### config.mk
export PLATFORM = asap7
export DESIGN_NAME = booth_pp_accumulator_flat
export DESIGN_NICKNAME = d
export VERILOG_FILES = /design/src/rtl/booth_pp_if.sv /design/src/rtl/booth_pp_accumulator.sv /design/src/flat_wrapper.sv
export SDC_FILE = /design/constraint.sdc
export NUM_CORES = 2
export LEC_CHECK = 0
export BUFFER_PORTS_ARGS = -buffer_cell BUFx2_ASAP7_75t_R
export CELL_PAD_IN_SITES_DETAIL_PLACEMENT = 2
export CELL_PAD_IN_SITES_GLOBAL_PLACEMENT = 2
export CORE_UTILIZATION = 37
export CORNER = WC
export DETAILED_ROUTE_END_ITERATION = 16
export PLACE_DENSITY = 0.82
export SYNTH_ARGS = -nofsm -noshare
export SYNTH_HDL_FRONTEND = slang
export SYNTH_SLANG_ARGS = --single-unit
### constraint.sdc
# times in ps, capacitances in fF
create_clock -name clk -period 4990 [get_ports clk]
set_input_delay 748.5 -clock clk [delete_from_list [all_inputs] [get_ports clk]]
set_output_delay 748.5 -clock clk [all_outputs]
set_load 2 [all_outputs]
### src/rtl/booth_pp_if.sv
// booth_pp_if: valid/ready bus between the Booth partial-product source and the accumulator
interface booth_pp_if #(
    parameter int DATA_WIDTH = 32,
    parameter int NUM_TERMS  = 12
);
    localparam int TW = 2 * DATA_WIDTH;
    logic                    in_valid;
    logic                    in_ready;
    logic [NUM_TERMS*TW-1:0] terms_in;
    logic                    clear;
    logic                    out_valid;
    logic                    out_ready;
    logic [TW-1:0]           product;
    logic                    busy;
    modport master (
        output in_valid, terms_in, clear, out_ready,
        input  in_ready, out_valid, product, busy
    );
    modport slave (
        input  in_valid, terms_in, clear, out_ready,
        output in_ready, out_valid, product, busy
    );
endinterface

### src/rtl/booth_pp_accumulator.sv
// booth_pp_accumulator: sequentially sums a vector of pre-weighted Booth partial products
module booth_pp_accumulator #(
    parameter int DATA_WIDTH      = 32,
    parameter int NUM_TERMS       = 12,
    parameter int TERMS_PER_CYCLE = 1
) (
    input logic       clk,
    input logic       rst,
    booth_pp_if.slave bus
);
    localparam int TW = 2 * DATA_WIDTH;
    localparam int IW = $clog2(NUM_TERMS + 2);
    localparam logic [IW-1:0] NT   = IW'(NUM_TERMS);
    localparam logic [IW-1:0] STEP = IW'(TERMS_PER_CYCLE);
    typedef enum logic [1:0] {IDLE, ACCUM, DONE} state_t;
    state_t                  state_q, state_d;
    logic [NUM_TERMS*TW-1:0] terms_q, terms_d;
    logic [TW-1:0]           acc_q, acc_d;
    logic [TW-1:0]           product_q, product_d;
    logic [TW-1:0]           sum;
    logic [IW-1:0]           idx_q, idx_d;
    logic                    out_valid_q, out_valid_d;
    logic                    accept;
    logic                    last;
    // Handshake qualifiers: a vector is taken only in IDLE, out of reset, and never alongside clear
    always_comb begin
        accept = bus.in_valid && (state_q == IDLE) && !rst && !bus.clear;
        last   = (idx_q + STEP) >= NT;
    end
    // Running sum plus the term(s) addressed by idx; the second term only exists when in range
    always_comb begin
        sum = acc_q;
        for (int i = 0; i < NUM_TERMS; i++)
            if (IW'(i) == idx_q || (TERMS_PER_CYCLE == 2 && IW'(i) == idx_q + IW'(1)))
                sum = sum + terms_q[i*TW +: TW];
    end
    // Next-state: clear aborts ACCUM/DONE, the last group enters DONE, out_ready drains DONE
    always_comb begin
        state_d = (state_q == IDLE)  ? (accept ? ACCUM : IDLE) :
                  (state_q == ACCUM) ? (bus.clear ? IDLE : last ? DONE : ACCUM) :
                  (bus.clear || bus.out_ready) ? IDLE : DONE;
    end
    // Datapath next values: product only moves on DONE entry, partial sums are dropped on clear
    always_comb begin
        terms_d     = accept ? bus.terms_in : terms_q;
        acc_d       = accept ? '0 : (state_q == ACCUM) ? sum : acc_q;
        idx_d       = accept ? '0 : (state_q == ACCUM) ? idx_q + STEP : idx_q;
        product_d   = (state_q == ACCUM && !bus.clear && last) ? sum : product_q;
        out_valid_d = (state_q == ACCUM) ? (!bus.clear && last) :
                      (state_q == DONE)  ? !(bus.clear || bus.out_ready) : 1'b0;
    end
    // State and datapath registers with synchronous reset
    always_ff @(posedge clk) begin
        if (rst) begin
            state_q     <= IDLE;
            terms_q     <= '0;
            acc_q       <= '0;
            idx_q       <= '0;
            product_q   <= '0;
            out_valid_q <= 1'b0;
        end else begin
            state_q     <= state_d;
            terms_q     <= terms_d;
            acc_q       <= acc_d;
            idx_q       <= idx_d;
            product_q   <= product_d;
            out_valid_q <= out_valid_d;
        end
    end
    // Outputs: in_ready is combinational on state and rst only
    always_comb begin
        bus.in_ready  = (state_q == IDLE) && !rst;
        bus.out_valid = out_valid_q;
        bus.product   = product_q;
        bus.busy      = state_q != IDLE;
    end
endmodule
### src/flat_wrapper.sv
// flat-port wrapper written by rule: the top's interface ports become plain ports
module booth_pp_accumulator_flat 
#(
    parameter int DATA_WIDTH      = 32,
    parameter int NUM_TERMS       = 12,
    parameter int TERMS_PER_CYCLE = 1
)
  (clk, rst, bus_in_valid, bus_terms_in, bus_clear, bus_out_ready, bus_in_ready, bus_out_valid, bus_product, bus_busy);
  booth_pp_if #(.DATA_WIDTH(DATA_WIDTH), .NUM_TERMS(NUM_TERMS)) bus_i ();
  input logic clk;
  input logic rst;
  input wire logic [$bits(bus_i.in_valid)-1:0] bus_in_valid;
  input wire logic [$bits(bus_i.terms_in)-1:0] bus_terms_in;
  input wire logic [$bits(bus_i.clear)-1:0] bus_clear;
  input wire logic [$bits(bus_i.out_ready)-1:0] bus_out_ready;
  output wire logic [$bits(bus_i.in_ready)-1:0] bus_in_ready;
  output wire logic [$bits(bus_i.out_valid)-1:0] bus_out_valid;
  output wire logic [$bits(bus_i.product)-1:0] bus_product;
  output wire logic [$bits(bus_i.busy)-1:0] bus_busy;
  assign bus_i.in_valid = bus_in_valid;
  assign bus_i.terms_in = bus_terms_in;
  assign bus_i.clear = bus_clear;
  assign bus_i.out_ready = bus_out_ready;
  assign bus_in_ready = bus_i.in_ready;
  assign bus_out_valid = bus_i.out_valid;
  assign bus_product = bus_i.product;
  assign bus_busy = bus_i.busy;
  booth_pp_accumulator #(.DATA_WIDTH(DATA_WIDTH), .NUM_TERMS(NUM_TERMS), .TERMS_PER_CYCLE(TERMS_PER_CYCLE)) u_core (.clk(clk), .rst(rst), .bus(bus_i));
endmodule
### asap7_excerpts/config.mk
# From asap7/config.mk (excerpt)
# A value set with ?= is a default, which the design's own settings replace.
export DONT_USE_CELLS          = *x1p*_ASAP7* *xp*_ASAP7*
export DONT_USE_CELLS          += SDF* ICG*
export PLACE_DENSITY ?= 0.60
export MIN_ROUTING_LAYER       ?= M2
export MIN_CLK_ROUTING_LAYER   ?= M4
export MAX_ROUTING_LAYER       ?= M7
### asap7_excerpts/tech.lef
# From asap7/lef/asap7_tech_1x_201209.lef (excerpt)
LAYER M1
  TYPE ROUTING ;
  DIRECTION VERTICAL ;
  PITCH 0.036 ;
  WIDTH 0.018 ;
END M1
LAYER M2
  TYPE ROUTING ;
  DIRECTION HORIZONTAL ;
  WIDTH 0.018 ;
  PITCH 0.045 0.036 ;
END M2
LAYER M3
  TYPE ROUTING ;
  DIRECTION VERTICAL ;
  PITCH 0.036 ;
  WIDTH 0.018 ;
END M3
LAYER M4
  TYPE ROUTING ;
  DIRECTION HORIZONTAL ;
  PITCH 0.048 ;
  WIDTH 0.024 ;
END M4
LAYER M5
  TYPE ROUTING ;
  DIRECTION VERTICAL ;
  PITCH 0.048 ;
  WIDTH 0.024 ;
END M5
LAYER M6
  TYPE ROUTING ;
  DIRECTION HORIZONTAL ;
  PITCH 0.064 ;
  WIDTH 0.032 ;
END M6
LAYER M7
  TYPE ROUTING ;
  DIRECTION VERTICAL ;
  PITCH 0.064 ;
  WIDTH 0.032 ;
  TYPE ROUTING ;
  DIRECTION VERTICAL ;
END M7
# From asap7/lef/asap7sc7p5t_28_R_1x_220121a.lef (excerpt)
SITE asap7sc7p5t
  CLASS CORE ;
  SIZE 0.054 BY 0.270 ;
END asap7sc7p5t
### asap7_excerpts/setRC.tcl
# From asap7/setRC.tcl (excerpt)
# kohm/um and fF/um, for estimates until the routed wires are extracted.
set_layer_rc -layer M2 -resistance 4.62311E-02 -capacitance 1.84542E-01
set_layer_rc -layer M3 -resistance 3.63251E-02 -capacitance 1.53955E-01
set_layer_rc -layer M4 -resistance 2.03083E-02 -capacitance 1.89434E-01
set_layer_rc -layer M5 -resistance 1.93005E-02 -capacitance 1.71593E-01
set_layer_rc -layer M6 -resistance 1.18619E-02 -capacitance 1.76146E-01
set_layer_rc -layer M7 -resistance 1.25311E-02 -capacitance 1.47030E-01
set_wire_rc -signal -resistance 3.23151E-02 -capacitance 1.73323E-01
set_wire_rc -clock -resistance 5.13971E-02 -capacitance 1.44549E-01
### asap7_excerpts/cells.lib
/* Parts of the Liberty data used for synthesis and timing (excerpt, values as in the source). It
   holds, for a selection of cell families, the type with the most total area after synthesis. It
   also covers part of the worst setup path after layout. Delay tables are given for some arcs of
   that path, cut to the rows and columns near its slews and loads. Of an arc's conditions, only
   those that set its delay on the path are kept. All files have the units and conditions of the
   first. Everything else is left out. */
/* asap7/lib/NLDM/asap7sc7p5t_AO_RVT_SS_nldm_211120.lib.gz */
library (asap7sc7p5t_AO_RVT_SS_nldm_211120) {
  delay_model : table_lookup;
  capacitive_load_unit (1,ff);
  leakage_power_unit : "1pW";
  time_unit : "1ps";
  voltage_unit : "1V";
  nom_temperature : 100;
  nom_voltage : 0.63;
  operating_conditions (PVT_0P63V_100C) {
    process : 1;
    temperature : 100;
    voltage : 0.63;
  }
  lu_table_template (delay_template_7x7_x1) {
    variable_1 : input_net_transition;
    variable_2 : total_output_net_capacitance;
  }
  cell (AO21x1_ASAP7_75t_R) {
    area : 0.08748;
    pin (Y) {
      direction : output;
      function : "(A1 * A2) + (B)";
      timing () {
        related_pin : "A2";
        timing_sense : positive_unate;
        timing_type : combinational;
        cell_rise (delay_template_7x7_x1) {
          index_1 ("40, 80, 160");
          index_2 ("0.72, 1.44");
          values ( \
            "34.8006, 40.0565", \
            "42.3147, 47.6701", \
            "53.1456, 58.6693" \
          );
        }
      }
    }
    pin (A1) {
      direction : input;
      capacitance : 0.514506;
    }
    pin (A2) {
      direction : input;
      capacitance : 0.528252;
    }
    pin (B) {
      direction : input;
      capacitance : 0.529141;
    }
  }
}
/* asap7/lib/NLDM/asap7sc7p5t_INVBUF_RVT_SS_nldm_220122.lib.gz */
library (asap7sc7p5t_INVBUF_RVT_SS_nldm_211120) {
  lu_table_template (delay_template_7x7_x1) {
    variable_1 : input_net_transition;
    variable_2 : total_output_net_capacitance;
  }
  cell (BUFx2_ASAP7_75t_R) {
    area : 0.0729;
    leakage_power () {
      value : 1885.9;
    }
    pin (Y) {
      direction : output;
      function : "A";
      timing () {
        related_pin : "A";
        timing_sense : positive_unate;
        timing_type : combinational;
        cell_fall (delay_template_7x7_x1) {
          index_1 ("5, 10, 20, 40, 80");
          index_2 ("1.44, 2.88, 5.76");
          values ( \
            "27.6902, 32.3373, 40.2369", \
            "29.3422, 33.9744, 41.8852", \
            "32.9584, 37.607, 45.5072", \
            "39.9892, 44.6455, 52.5143", \
            "51.0861, 56.051, 64.2226" \
          );
        }
      }
    }
    pin (A) {
      direction : input;
      capacitance : 0.5065;
    }
  }
}
/* asap7/lib/NLDM/asap7sc7p5t_OA_RVT_SS_nldm_211120.lib.gz */
library (asap7sc7p5t_OA_RVT_SS_nldm_211120) {
  cell (OA211x2_ASAP7_75t_R) {
    area : 0.11664;
    leakage_power () {
      value : 2244.72;
    }
    pin (Y) {
      direction : output;
      function : "(A1 * B * C) + (A2 * B * C)";
    }
    pin (A1) {
      direction : input;
      capacitance : 0.452518;
    }
    pin (A2) {
      direction : input;
      capacitance : 0.481403;
    }
    pin (B) {
      direction : input;
      capacitance : 0.364942;
    }
    pin (C) {
      direction : input;
      capacitance : 0.375156;
    }
  }
}
/* asap7/lib/NLDM/asap7sc7p5t_SEQ_RVT_SS_nldm_220123.lib */
library (asap7sc7p5t_SEQ_RVT_SS_nldm_220123) {
  cell (DFFHQNx1_ASAP7_75t_R) {
    area : 0.2916;
    leakage_power () {
      value : 3148.24;
    }
    pin (QN) {
      direction : output;
      function : "IQN";
    }
    pin (CLK) {
      direction : input;
      capacitance : 0.446638;
    }
    pin (D) {
      direction : input;
      capacitance : 0.524726;
    }
    ff (IQN,IQNN) {
      clocked_on : "CLK";
      next_state : "!D";
    }
  }
}
/* asap7/lib/NLDM/asap7sc7p5t_SIMPLE_RVT_SS_nldm_211120.lib.gz */
library (asap7sc7p5t_SIMPLE_RVT_SS_nldm_211120) {
  lu_table_template (delay_template_7x7_x1) {
    variable_1 : input_net_transition;
    variable_2 : total_output_net_capacitance;
  }
  cell (AND3x1_ASAP7_75t_R) {
    area : 0.08748;
    pin (Y) {
      direction : output;
      function : "(A * B * C)";
      timing () {
        related_pin : "B";
        timing_sense : positive_unate;
        timing_type : combinational;
        cell_rise (delay_template_7x7_x1) {
          index_1 ("10, 20, 40");
          index_2 ("0.72, 1.44, 2.88");
          values ( \
            "34.9345, 40.8306, 51.0762", \
            "37.3614, 43.2361, 53.491", \
            "42.0792, 47.922, 58.1606" \
          );
        }
      }
    }
    pin (A) {
      direction : input;
      capacitance : 0.548668;
    }
    pin (B) {
      direction : input;
      capacitance : 0.511133;
    }
    pin (C) {
      direction : input;
      capacitance : 0.510343;
    }
  }
  cell (FAx1_ASAP7_75t_R) {
    area : 0.20412;
    pin (CON) {
      direction : output;
      function : "(!A * !B) + (!A * !CI) + (!B * !CI)";
      timing () {
        related_pin : "A";
        timing_sense : negative_unate;
        timing_type : combinational;
        when : "(B * !CI)";
        cell_rise (delay_template_7x7_x1) {
          index_1 ("20, 40");
          index_2 ("0.72, 1.44, 2.88");
          values ( \
            "33.7142, 43.0608, 61.5018", \
            "39.079, 48.4331, 66.912" \
          );
        }
      }
    }
    pin (SN) {
      direction : output;
      function : "(A * B * !CI) + (A * !B * CI) + (!A * B * CI) + (!A * !B * !CI)";
    }
    pin (A) {
      direction : input;
      capacitance : 1.68142;
    }
    pin (B) {
      direction : input;
      capacitance : 1.83977;
    }
    pin (CI) {
      direction : input;
      capacitance : 1.3961;
    }
  }
  cell (NAND2x1_ASAP7_75t_R) {
    area : 0.08748;
    leakage_power () {
      value : 1019.9;
    }
    pin (Y) {
      direction : output;
      function : "(!A) + (!B)";
    }
    pin (A) {
      direction : input;
      capacitance : 0.924899;
    }
    pin (B) {
      direction : input;
      capacitance : 0.924444;
    }
  }
  cell (OR3x1_ASAP7_75t_R) {
    area : 0.08748;
    pin (Y) {
      direction : output;
      function : "(A) + (B) + (C)";
      timing () {
        related_pin : "A";
        timing_sense : positive_unate;
        timing_type : combinational;
        cell_fall (delay_template_7x7_x1) {
          index_1 ("20, 40");
          index_2 ("0.72, 1.44, 2.88");
          values ( \
            "43.2267, 48.7517, 57.772", \
            "48.7704, 54.2611, 63.2867" \
          );
        }
      }
    }
    pin (A) {
      direction : input;
      capacitance : 0.549179;
    }
    pin (B) {
      direction : input;
      capacitance : 0.510903;
    }
    pin (C) {
      direction : input;
      capacitance : 0.511424;
    }
  }
  cell (XNOR2x2_ASAP7_75t_R) {
    area : 0.16038;
    leakage_power () {
      value : 3279.96;
    }
    pin (Y) {
      direction : output;
      function : "(A * B) + (!A * !B)";
    }
    pin (A) {
      direction : input;
      capacitance : 0.902191;
    }
    pin (B) {
      direction : input;
      capacitance : 0.858791;
    }
  }
}
* Word level (Yosys, flattened, before mapping)
Cells that the tools add are included.
** Word-level totals
- Logic and storage cells :: 68
- Output and inout bits :: 67
- Input bits :: 773
- Flip-flop bits (word level) :: 903
** Cells by class
- Reduce and logical (&&, ||, !) cells :: 15
- Magnitude comparators :: 1
- Muxes and demuxes :: 20
- $add $sub $neg :: 13
- Equal/unequal tests :: 13
** Operators with widths (number)
- adder 64 bit :: 12
- two-way mux 64 bit :: 12
- equality test 3 x 4 -> 1 bit, first input constant :: 4
- equality test 4 bit, first input constant :: 4
- two-way mux 2 bit :: 5
- equality test 2 x 4 -> 1 bit, first input constant :: 2
- logical AND 1 bit :: 7
- adder 4 x 1 -> 4 bit, second input constant :: 1
- equality test 1 x 4 -> 1 bit, first input constant :: 1
- >= comparator 4 bit, second input constant :: 1
- logical NOT 4 bit :: 1
- logical NOT 1 bit :: 3
- two-way mux 1 bit :: 3
- equality test 2 x 1 -> 1 bit, second input constant :: 1
- equality test 2 bit, second input constant :: 1
- logical NOT 2 bit :: 1
- nonzero test 2 bit :: 1
- OR reduction 2 bit :: 1
- logical OR 1 bit :: 1

* Longest topological paths before layout
- Depth after elaboration :: 24
- Gate-level depth with buffers :: 117
- Gate-level depth less buffers :: 103

* Least setup slack after synthesis
Ideal clock, no wire load.
- Kind :: flip-flop to flip-flop
- Start :: register u_core.idx_q[0]
- End :: register u_core.product_q[63], in the netlist u_core.bus.product[63]
- Setup slack :: -222.6 ps
- Path buffers :: 13
- Clock period less this slack :: 5212.6 ps
- Library setup time :: 28.3 ps
- Data required time :: 4961.7 ps
- Arrival :: 5184.3 ps
- Stages on the path, launching flop included :: 109
- Cells stage by stage :: DFFHQNx1 > BUFx6f > AND4x1 > BUFx6f > BUFx6f > BUFx2 > BUFx2 > BUFx2 > BUFx2 > BUFx2 > BUFx2 > AND2x2 > AO21x1 > FAx1 > FAx1 > NOR2x1 > AO21x1 > BUFx2 > (+73 left out) > XNOR2x2 > OA31x2 > MAJx2 > MAJx2 > MAJx2 > MAJx2 > XOR2x2 > AND2x2 > XNOR2x1 > XNOR2x1 > AND2x2 > AO221x1 > AO221x1 > AND5x1 > XNOR2x1 > AO21x1 > AND3x1 > OA21x2
** On the way
- Longest elaborated chain between the ends :: 24
- Elaborated cells between the ends (all ways) :: 38
- Classes of those cells :: 12 x add/sub; 1 x order compare; 11 x eq/ne; 12 x mux; 2 x reduce/logical
** Ends and longest elaborated chain
- start, declared :: line booth_pp_accumulator.sv:21 : logic [IW-1:0] idx_q, idx_d;
- start signal, assigned :: line booth_pp_accumulator.sv:65 : idx_q <= idx_d;
- logical NOT 4 bit :: line booth_pp_accumulator.sv:34 : if (IW'(i) == idx_q || (TERMS_PER_CYCLE == 2 && IW'(i) == idx_q + IW'(1)))
- two-way mux 64 bit :: line booth_pp_accumulator.sv:34
- adder 64 bit :: line booth_pp_accumulator.sv:35 : sum = sum + terms_q[i*TW +: TW];
- two-way mux 64 bit :: line booth_pp_accumulator.sv:34
- adder 64 bit :: line booth_pp_accumulator.sv:35
- two-way mux 64 bit :: line booth_pp_accumulator.sv:34
- adder 64 bit :: line booth_pp_accumulator.sv:35
- two-way mux 64 bit :: line booth_pp_accumulator.sv:34
- (+8 left out)
- adder 64 bit :: line booth_pp_accumulator.sv:35
- two-way mux 64 bit :: line booth_pp_accumulator.sv:34
- adder 64 bit :: line booth_pp_accumulator.sv:35
- two-way mux 64 bit :: line booth_pp_accumulator.sv:34
- adder 64 bit :: line booth_pp_accumulator.sv:35
- two-way mux 64 bit :: line booth_pp_accumulator.sv:34
- adder 64 bit :: line booth_pp_accumulator.sv:35
- two-way mux 64 bit :: line booth_pp_accumulator.sv:34
- end signal, assigned :: line booth_pp_accumulator.sv:66 : product_q <= product_d;
- end, declared :: line booth_pp_accumulator.sv:19 : logic [TW-1:0] product_q, product_d;
Parallel ways exist; a longest one is shown, timed or not.
A chain may end at the register's enable or synchronous reset.

* Worst setup path after layout
- Start :: register u_core.terms_q[0]
- End :: register u_core.product_q[63], in the netlist u_core.bus.product[63]
** On the way
- Longest elaborated chain between the ends :: 24
** Ends and longest elaborated chain
- start, declared :: line booth_pp_accumulator.sv:17 : logic [NUM_TERMS*TW-1:0] terms_q, terms_d;
- start signal, assigned :: line booth_pp_accumulator.sv:63 : terms_q <= terms_d;
- adder 64 bit (*) :: line booth_pp_accumulator.sv:35
- two-way mux 64 bit (*) :: line booth_pp_accumulator.sv:34
- adder 64 bit :: line booth_pp_accumulator.sv:35
- two-way mux 64 bit (*) :: line booth_pp_accumulator.sv:34
- adder 64 bit :: line booth_pp_accumulator.sv:35
- two-way mux 64 bit (*) :: line booth_pp_accumulator.sv:34
- adder 64 bit :: line booth_pp_accumulator.sv:35
- two-way mux 64 bit (*) :: line booth_pp_accumulator.sv:34
- (+8 left out)
- adder 64 bit :: line booth_pp_accumulator.sv:35
- two-way mux 64 bit (*) :: line booth_pp_accumulator.sv:34
- adder 64 bit :: line booth_pp_accumulator.sv:35
- two-way mux 64 bit (*) :: line booth_pp_accumulator.sv:34
- adder 64 bit :: line booth_pp_accumulator.sv:35
- two-way mux 64 bit (*) :: line booth_pp_accumulator.sv:34
- adder 64 bit :: line booth_pp_accumulator.sv:35
- two-way mux 64 bit (*) :: line booth_pp_accumulator.sv:34
Mark *: on every way between the ends. The rest lies on a longest branch, timed or not.

* Use of the excerpt's cells after synthesis
** Cells by type
- DFFHQNx1 :: number 903, total area 263.315 um^2
- NAND2x1 :: number 1762, total area 154.140 um^2
- XNOR2x2 :: number 827, total area 132.634 um^2
- OA211x2 :: number 1121, total area 130.753 um^2
- BUFx2 :: number 1716, total area 125.096 um^2
- AO21x1 :: number 826, total area 72.258 um^2
- OR3x1 :: number 644, total area 56.337 um^2
- AND3x1 :: number 564, total area 49.339 um^2
- FAx1 :: number 55, total area 11.227 um^2
- types not in the excerpt (42) :: number 6752, total area 783.310 um^2
- all cells :: number 15170, total area 1778.410 um^2

* Worst setup path after layout, arc by arc
Extracted parasitics: loads include the wires, and delays are computed at the effective capacitance, not at the whole load.
** Launch
- Kind :: flip-flop to flip-flop
- Launch clock arrival :: 165.1 ps
** Arcs
- DFFHQNx1 :: arc CLK -> QN, edges rise -> fall, input wire delay 0.0 ps, input transition 21.4 ps, load capacitance 1.88 fF, cell delay 87.0 ps, arrival at the output 252.1 ps
- BUFx2 :: arc A -> Y, edges fall -> fall, input wire delay 0.1 ps, input transition 45.4 ps, load capacitance 0.79 fF, cell delay 39.4 ps, arrival at the output 291.6 ps
- BUFx2 :: arc A -> Y, edges fall -> fall, input wire delay 0.1 ps, input transition 12.5 ps, load capacitance 2.65 fF, cell delay 34.0 ps, arrival at the output 325.8 ps
- OR3x1 :: arc A -> Y, edges fall -> fall, input wire delay 0.2 ps, input transition 21.1 ps, load capacitance 0.84 fF, cell delay 44.5 ps, arrival at the output 370.5 ps
- XNOR2x2 :: arc B -> Y, edges fall -> fall, input wire delay 0.1 ps, input transition 19.9 ps, load capacitance 1.79 fF, cell delay 44.7 ps, arrival at the output 415.2 ps
- OR2x2 :: arc B -> Y, edges fall -> fall, input wire delay 0.2 ps, input transition 20.7 ps, load capacitance 2.05 fF, cell delay 41.2 ps, arrival at the output 456.6 ps
- FAx1 :: arc B -> CON, edges fall -> rise, input wire delay 0.2 ps, input transition 22.7 ps, load capacitance 2.55 fF, cell delay 60.2 ps, arrival at the output 517.0 ps
- FAx1 :: arc B -> CON, edges rise -> fall, input wire delay 0.1 ps, input transition 115.9 ps, load capacitance 1.54 fF, cell delay 62.2 ps, arrival at the output 579.3 ps
- FAx1 :: arc CON -> SN, edges fall -> rise, input wire delay 0.0 ps, input transition 66.8 ps, load capacitance 1.10 fF, cell delay 38.3 ps, arrival at the output 617.7 ps
- NOR2x1 :: arc B -> Y, edges rise -> fall, input wire delay 0.1 ps, input transition 77.7 ps, load capacitance 0.73 fF, cell delay 27.5 ps, arrival at the output 645.3 ps
- AO21x2 :: arc B -> Y, edges fall -> fall, input wire delay 0.1 ps, input transition 32.0 ps, load capacitance 2.44 fF, cell delay 48.6 ps, arrival at the output 694.0 ps
- FAx1 :: arc A -> CON, edges fall -> rise, input wire delay 0.3 ps, input transition 24.3 ps, load capacitance 1.02 fF, cell delay 38.8 ps, arrival at the output 733.1 ps
- (+84 left out)
- AO221x1 :: arc C -> Y, edges rise -> rise, input wire delay 0.1 ps, input transition 31.0 ps, load capacitance 0.60 fF, cell delay 33.7 ps, arrival at the output 4540.0 ps
- AND3x1 :: arc B -> Y, edges rise -> rise, input wire delay 0.0 ps, input transition 19.9 ps, load capacitance 1.45 fF, cell delay 43.2 ps, arrival at the output 4583.2 ps
- AND3x1 :: arc C -> Y, edges rise -> rise, input wire delay 0.2 ps, input transition 30.0 ps, load capacitance 1.10 fF, cell delay 42.4 ps, arrival at the output 4625.8 ps
- AO32x1 :: arc B1 -> Y, edges rise -> rise, input wire delay 0.0 ps, input transition 25.2 ps, load capacitance 1.34 fF, cell delay 44.6 ps, arrival at the output 4670.4 ps
- AO22x2 :: arc B1 -> Y, edges rise -> rise, input wire delay 0.1 ps, input transition 29.6 ps, load capacitance 1.37 fF, cell delay 36.6 ps, arrival at the output 4707.1 ps
- AO221x1 :: arc B2 -> Y, edges rise -> rise, input wire delay 0.1 ps, input transition 19.7 ps, load capacitance 2.81 fF, cell delay 52.4 ps, arrival at the output 4759.6 ps
- AO222x2 :: arc C1 -> Y, edges rise -> rise, input wire delay 0.4 ps, input transition 51.1 ps, load capacitance 1.06 fF, cell delay 48.0 ps, arrival at the output 4808.1 ps
- AND5x2 :: arc E -> Y, edges rise -> rise, input wire delay 0.1 ps, input transition 19.4 ps, load capacitance 2.04 fF, cell delay 63.7 ps, arrival at the output 4871.9 ps
- XNOR2x1 :: arc B -> Y, edges rise -> rise, input wire delay 0.4 ps, input transition 29.4 ps, load capacitance 1.87 fF, cell delay 38.8 ps, arrival at the output 4911.1 ps
- AO21x1 :: arc A2 -> Y, edges rise -> rise, input wire delay 0.1 ps, input transition 48.0 ps, load capacitance 1.31 fF, cell delay 40.5 ps, arrival at the output 4951.8 ps
- AND3x1 :: arc B -> Y, edges rise -> rise, input wire delay 0.2 ps, input transition 30.4 ps, load capacitance 0.75 fF, cell delay 40.1 ps, arrival at the output 4992.0 ps
- OA21x2 :: arc A1 -> Y, edges rise -> rise, input wire delay 0.1 ps, input transition 25.8 ps, load capacitance 0.65 fF, cell delay 33.9 ps, arrival at the output 5026.0 ps
** End of the path
- Arrival :: 5026.0 ps
- Data required time :: 5134.2 ps
- Setup slack :: 108.2 ps

==> impl_metrics.csv <==
group,metric,value,unit
global_route,grt-busiest-layer,"M2",
pwr,powerDensity,406,mW/mm2
global_route,grt_util_m3,0.260,
placed_design,hpwlAfterDp,48900,um
route,drt-total-wl,59000,um
clock_network,cts-buffers-inserted,70,
timing,hold_ws,115,ps
finish,num_antenna_cells,0,
timing,slew_viol_final,0,
floorplan,start_util,0.371,
placed_design,placed_area,0.00175,mm2
logic_synthesis,synth_nets,16000,
global_route,grt.total_usage,0.132,
route,ant_nets,0,
setup_path,critPathSlowestCell,"FAx1",
logic_synthesis,postSynth.asyncResetShare,0,
pwr,p_leak,24100,nW
floorplan,die_y,71.3,um
finish,finalCoreUtilization,0.375,
setup_path,critical_path.max_fanout,4,
timing,timing.final.ws_setup,108,ps
finish,layout_commonest_cell,"NAND2x1",
timing,hold_viol,0,
global_route,grt_start_max_net_pins,134,
timing,rsz0062_at_grt,"true",
placed_design,dp_worst_setup_slack,-17.5,ps
clock_network,cts_num_sinks,903,
pwr,power.total,730,uW
finish,final_cells,15400,
floorplan,dieArea,0.00509,mm2
setup_path,cp_common_cell,"MAJx2",
timing,timing.final.crit_share,0.978,
route,drtIter0Drc,3152,
timing,fin_skew,22.3,ps
pwr,vdd_drop_max,0.000427,V
clock_network,root_buffer,"BUFx16f",
logic_synthesis,ys_types,51,
finish,drive_gt1_frac,0.441,
setup_path,cp-start-kind,"register",
finish,syn_to_final_growth,1.08,%
floorplan,core-area,0.00479,mm2
placed_design,gp_congestion,0.616,
floorplan,rows,256,
global_route,grt_pass1_wl,82700,um
global_route,groute.layer.m4.usage,0.0450,
floorplan,die_w,71.3,um
finish,layout_common_cells,"NAND2x1, OA211x2, BUFx2, DFFHQNx1, AND2x2",
setup_path,cp.required,5134,ps
placed_design,dp_cells,15200,
clock_network,htreeDepth,3,
finish,nNetsFinal,15400,
logic_synthesis,seq_area_frac_synth,0.148,
floorplan,num_io_pins,840,
timing,relSlewSlack,0.0429,
run,maxCapViolCount,0,
global_route,grt_pass1_vias,128000,
logic_synthesis,synthCells,15200,
hold_path,hold_path_class,"register to register",
logic_synthesis,ys_ff_latch,903,
route,route.vias.total,142000,
timing,worstMarginPinSlew,306,ps
timing,fmax,0.205,GHz
clock_network,clock_latency,173,ps
logic_synthesis,synth_warnings,1,
setup_path,worstSetupPathType,"register to register",
timing,setup_viol,0,
timing,timing.setup.tns,0,ps
global_route,overflow,0,
run_status,status,"completed",
logic_synthesis,netlist_area,0.00178,mm2
route,drtPass1Iterations,6,
route,drc,0,
timing,min_period,4882,ps
logic_synthesis,ys.flop_type,"DFFHQNx1",
setup_path,cp-end-kind,"register",
clock_network,clkTransAtPathRegs,21,ps
logic_synthesis,syn_avg_cell_area,0.117,um2
route,via_per_inst,9.19,
clock_network,cts_tree,"built",
placed_design,io_buffer_count,839,
route,routedWlPerCell,3.82,um
global_route,grtUsagem2,0.303,
finish,design_area,0.00180,mm2
clock_network,cts_max_path_buffers,4,
setup_path,worst_path_largest_cell_delay,101,ps
setup_path,cp_data_arrival_time,5026,ps
## repair_timing
item                                    in CTS  in global routing
pin swaps                                    1                131
endpoints found under the setup margin       3                 14
cloned                                       0                  1
hold buffers                                 0                  0
setup buffers                                2                126
gates resized for setup                      3                 55
## cells by family after synthesis
| kind of cell | after synthesis | share of synthesized area |
|---|---|---|
| AOI/OAI and AO/OA | 4200 | 0.302 |
| xor gates and xnor gates | 1158 | 0.105 |
| adders and majority gates | 710 | 0.0546 |
| buffers and inverters | 2525 | 0.0916 |
| DFF | 903 | 0.148 |
| and+or+nand+nor | 5674 | 0.299 |
## registers in the layout, indices dropped and copies added, names as in the netlist
| signal | flops |
|---|---|
| u_core.idx_q | 4 |
| u_core.bus.out_valid | 1 |
| u_core.bus.product | 64 |
| u_core.terms_q | 768 |
| u_core.acc_q | 64 |
| u_core.state_q | 2 |
## critical path: cells and delay by family (launching register included)
| kind | cells | cell delay [ps] |
|---|---|---|
| AND/OR/NAND/NOR | 24 | 1008 |
| AO/OA/AOI/OAI | 30 | 1351 |
| flip-flops | 1 | 87 |
| adder cells (fa/ha/maj) | 29 | 1512 |
| XOR/XNOR | 11 | 588 |
| buffers and inverters | 10 | 295 |
## layout make-up
| cell class | count | area, um2 |
|---|---|---|
| sequential | 903 | 263 |
| fill | 28500 | 2990 |
| multi-input combinational | 11700 | 1350 |
| timing repair buffer | 1129 | 85.4 |
| inverter | 767 | 33.7 |
| clock buffer | 93 | 33.6 |
| tap | 770 | 22.5 |
| clock inverter | 26 | 5.29 |
## cells in the mapped netlist (174+ instances only)
| cell | n | area (um2) |
|---|---|---|
| AND2x2 | 875 | 76.5 |
| AND3x1 | 564 | 49.3 |
| AND4x1 | 277 | 28.3 |
| AO21x1 | 826 | 72.3 |
| AO221x1 | 185 | 27.0 |
| AOI211x1 | 174 | 30.4 |
| AOI21x1 | 299 | 34.9 |
| BUFx2 | 1716 | 125 |
| DFFHQNx1 | 903 | 263 |
| INVx1 | 767 | 33.5 |
| MAJx2 | 655 | 85.9 |
| NAND2x1 | 1762 | 154 |
| NOR2x1 | 396 | 34.6 |
| OA211x2 | 1121 | 131 |
| OA21x2 | 469 | 47.9 |
| OAI21x1 | 274 | 32.0 |
| OR2x2 | 379 | 33.2 |
| OR3x1 | 644 | 56.3 |
| OR4x1 | 281 | 28.7 |
| XNOR2x2 | 827 | 133 |
| XOR2x2 | 306 | 49.1 |
## where the power goes
part / internal [mW] / switching, mW / leakage, nW / total (mW)
Clock: 0.122 / 0.0756 / 803 / 0.198
Combinational: 0.140 / 0.170 / 20900 / 0.331
Sequential: 0.181 / 0.0183 / 2380 / 0.202
## routing by layer
metal	part of all wire	routed length [um]	vias up
M1	-	-	52600
M2	0.39	22900	81600
M3	0.47	27500	6797
M4	0.10	6060	846
M5	0.042	2470	8
M6	0.00024	14	4
M7	0.000034	2	-
## worst paths after layout
| check | start | endpoint | slack (ps) | depth (start not counted) |
|---|---|---|---|---|
| setup / recovery | u_core.terms_q[0] | u_core.bus.product[63] | 108 | 104 |
| hold / removal | u_core.bus.product[10] | u_core.bus.product[10] | 115 | 2 |
| setup reg to reg | u_core.terms_q[0] | u_core.bus.product[63] | 108 | 104 |
| hold reg to reg | u_core.bus.product[10] | u_core.bus.product[10] | 115 | 2 |
Power figures use the tool's default switching activity.
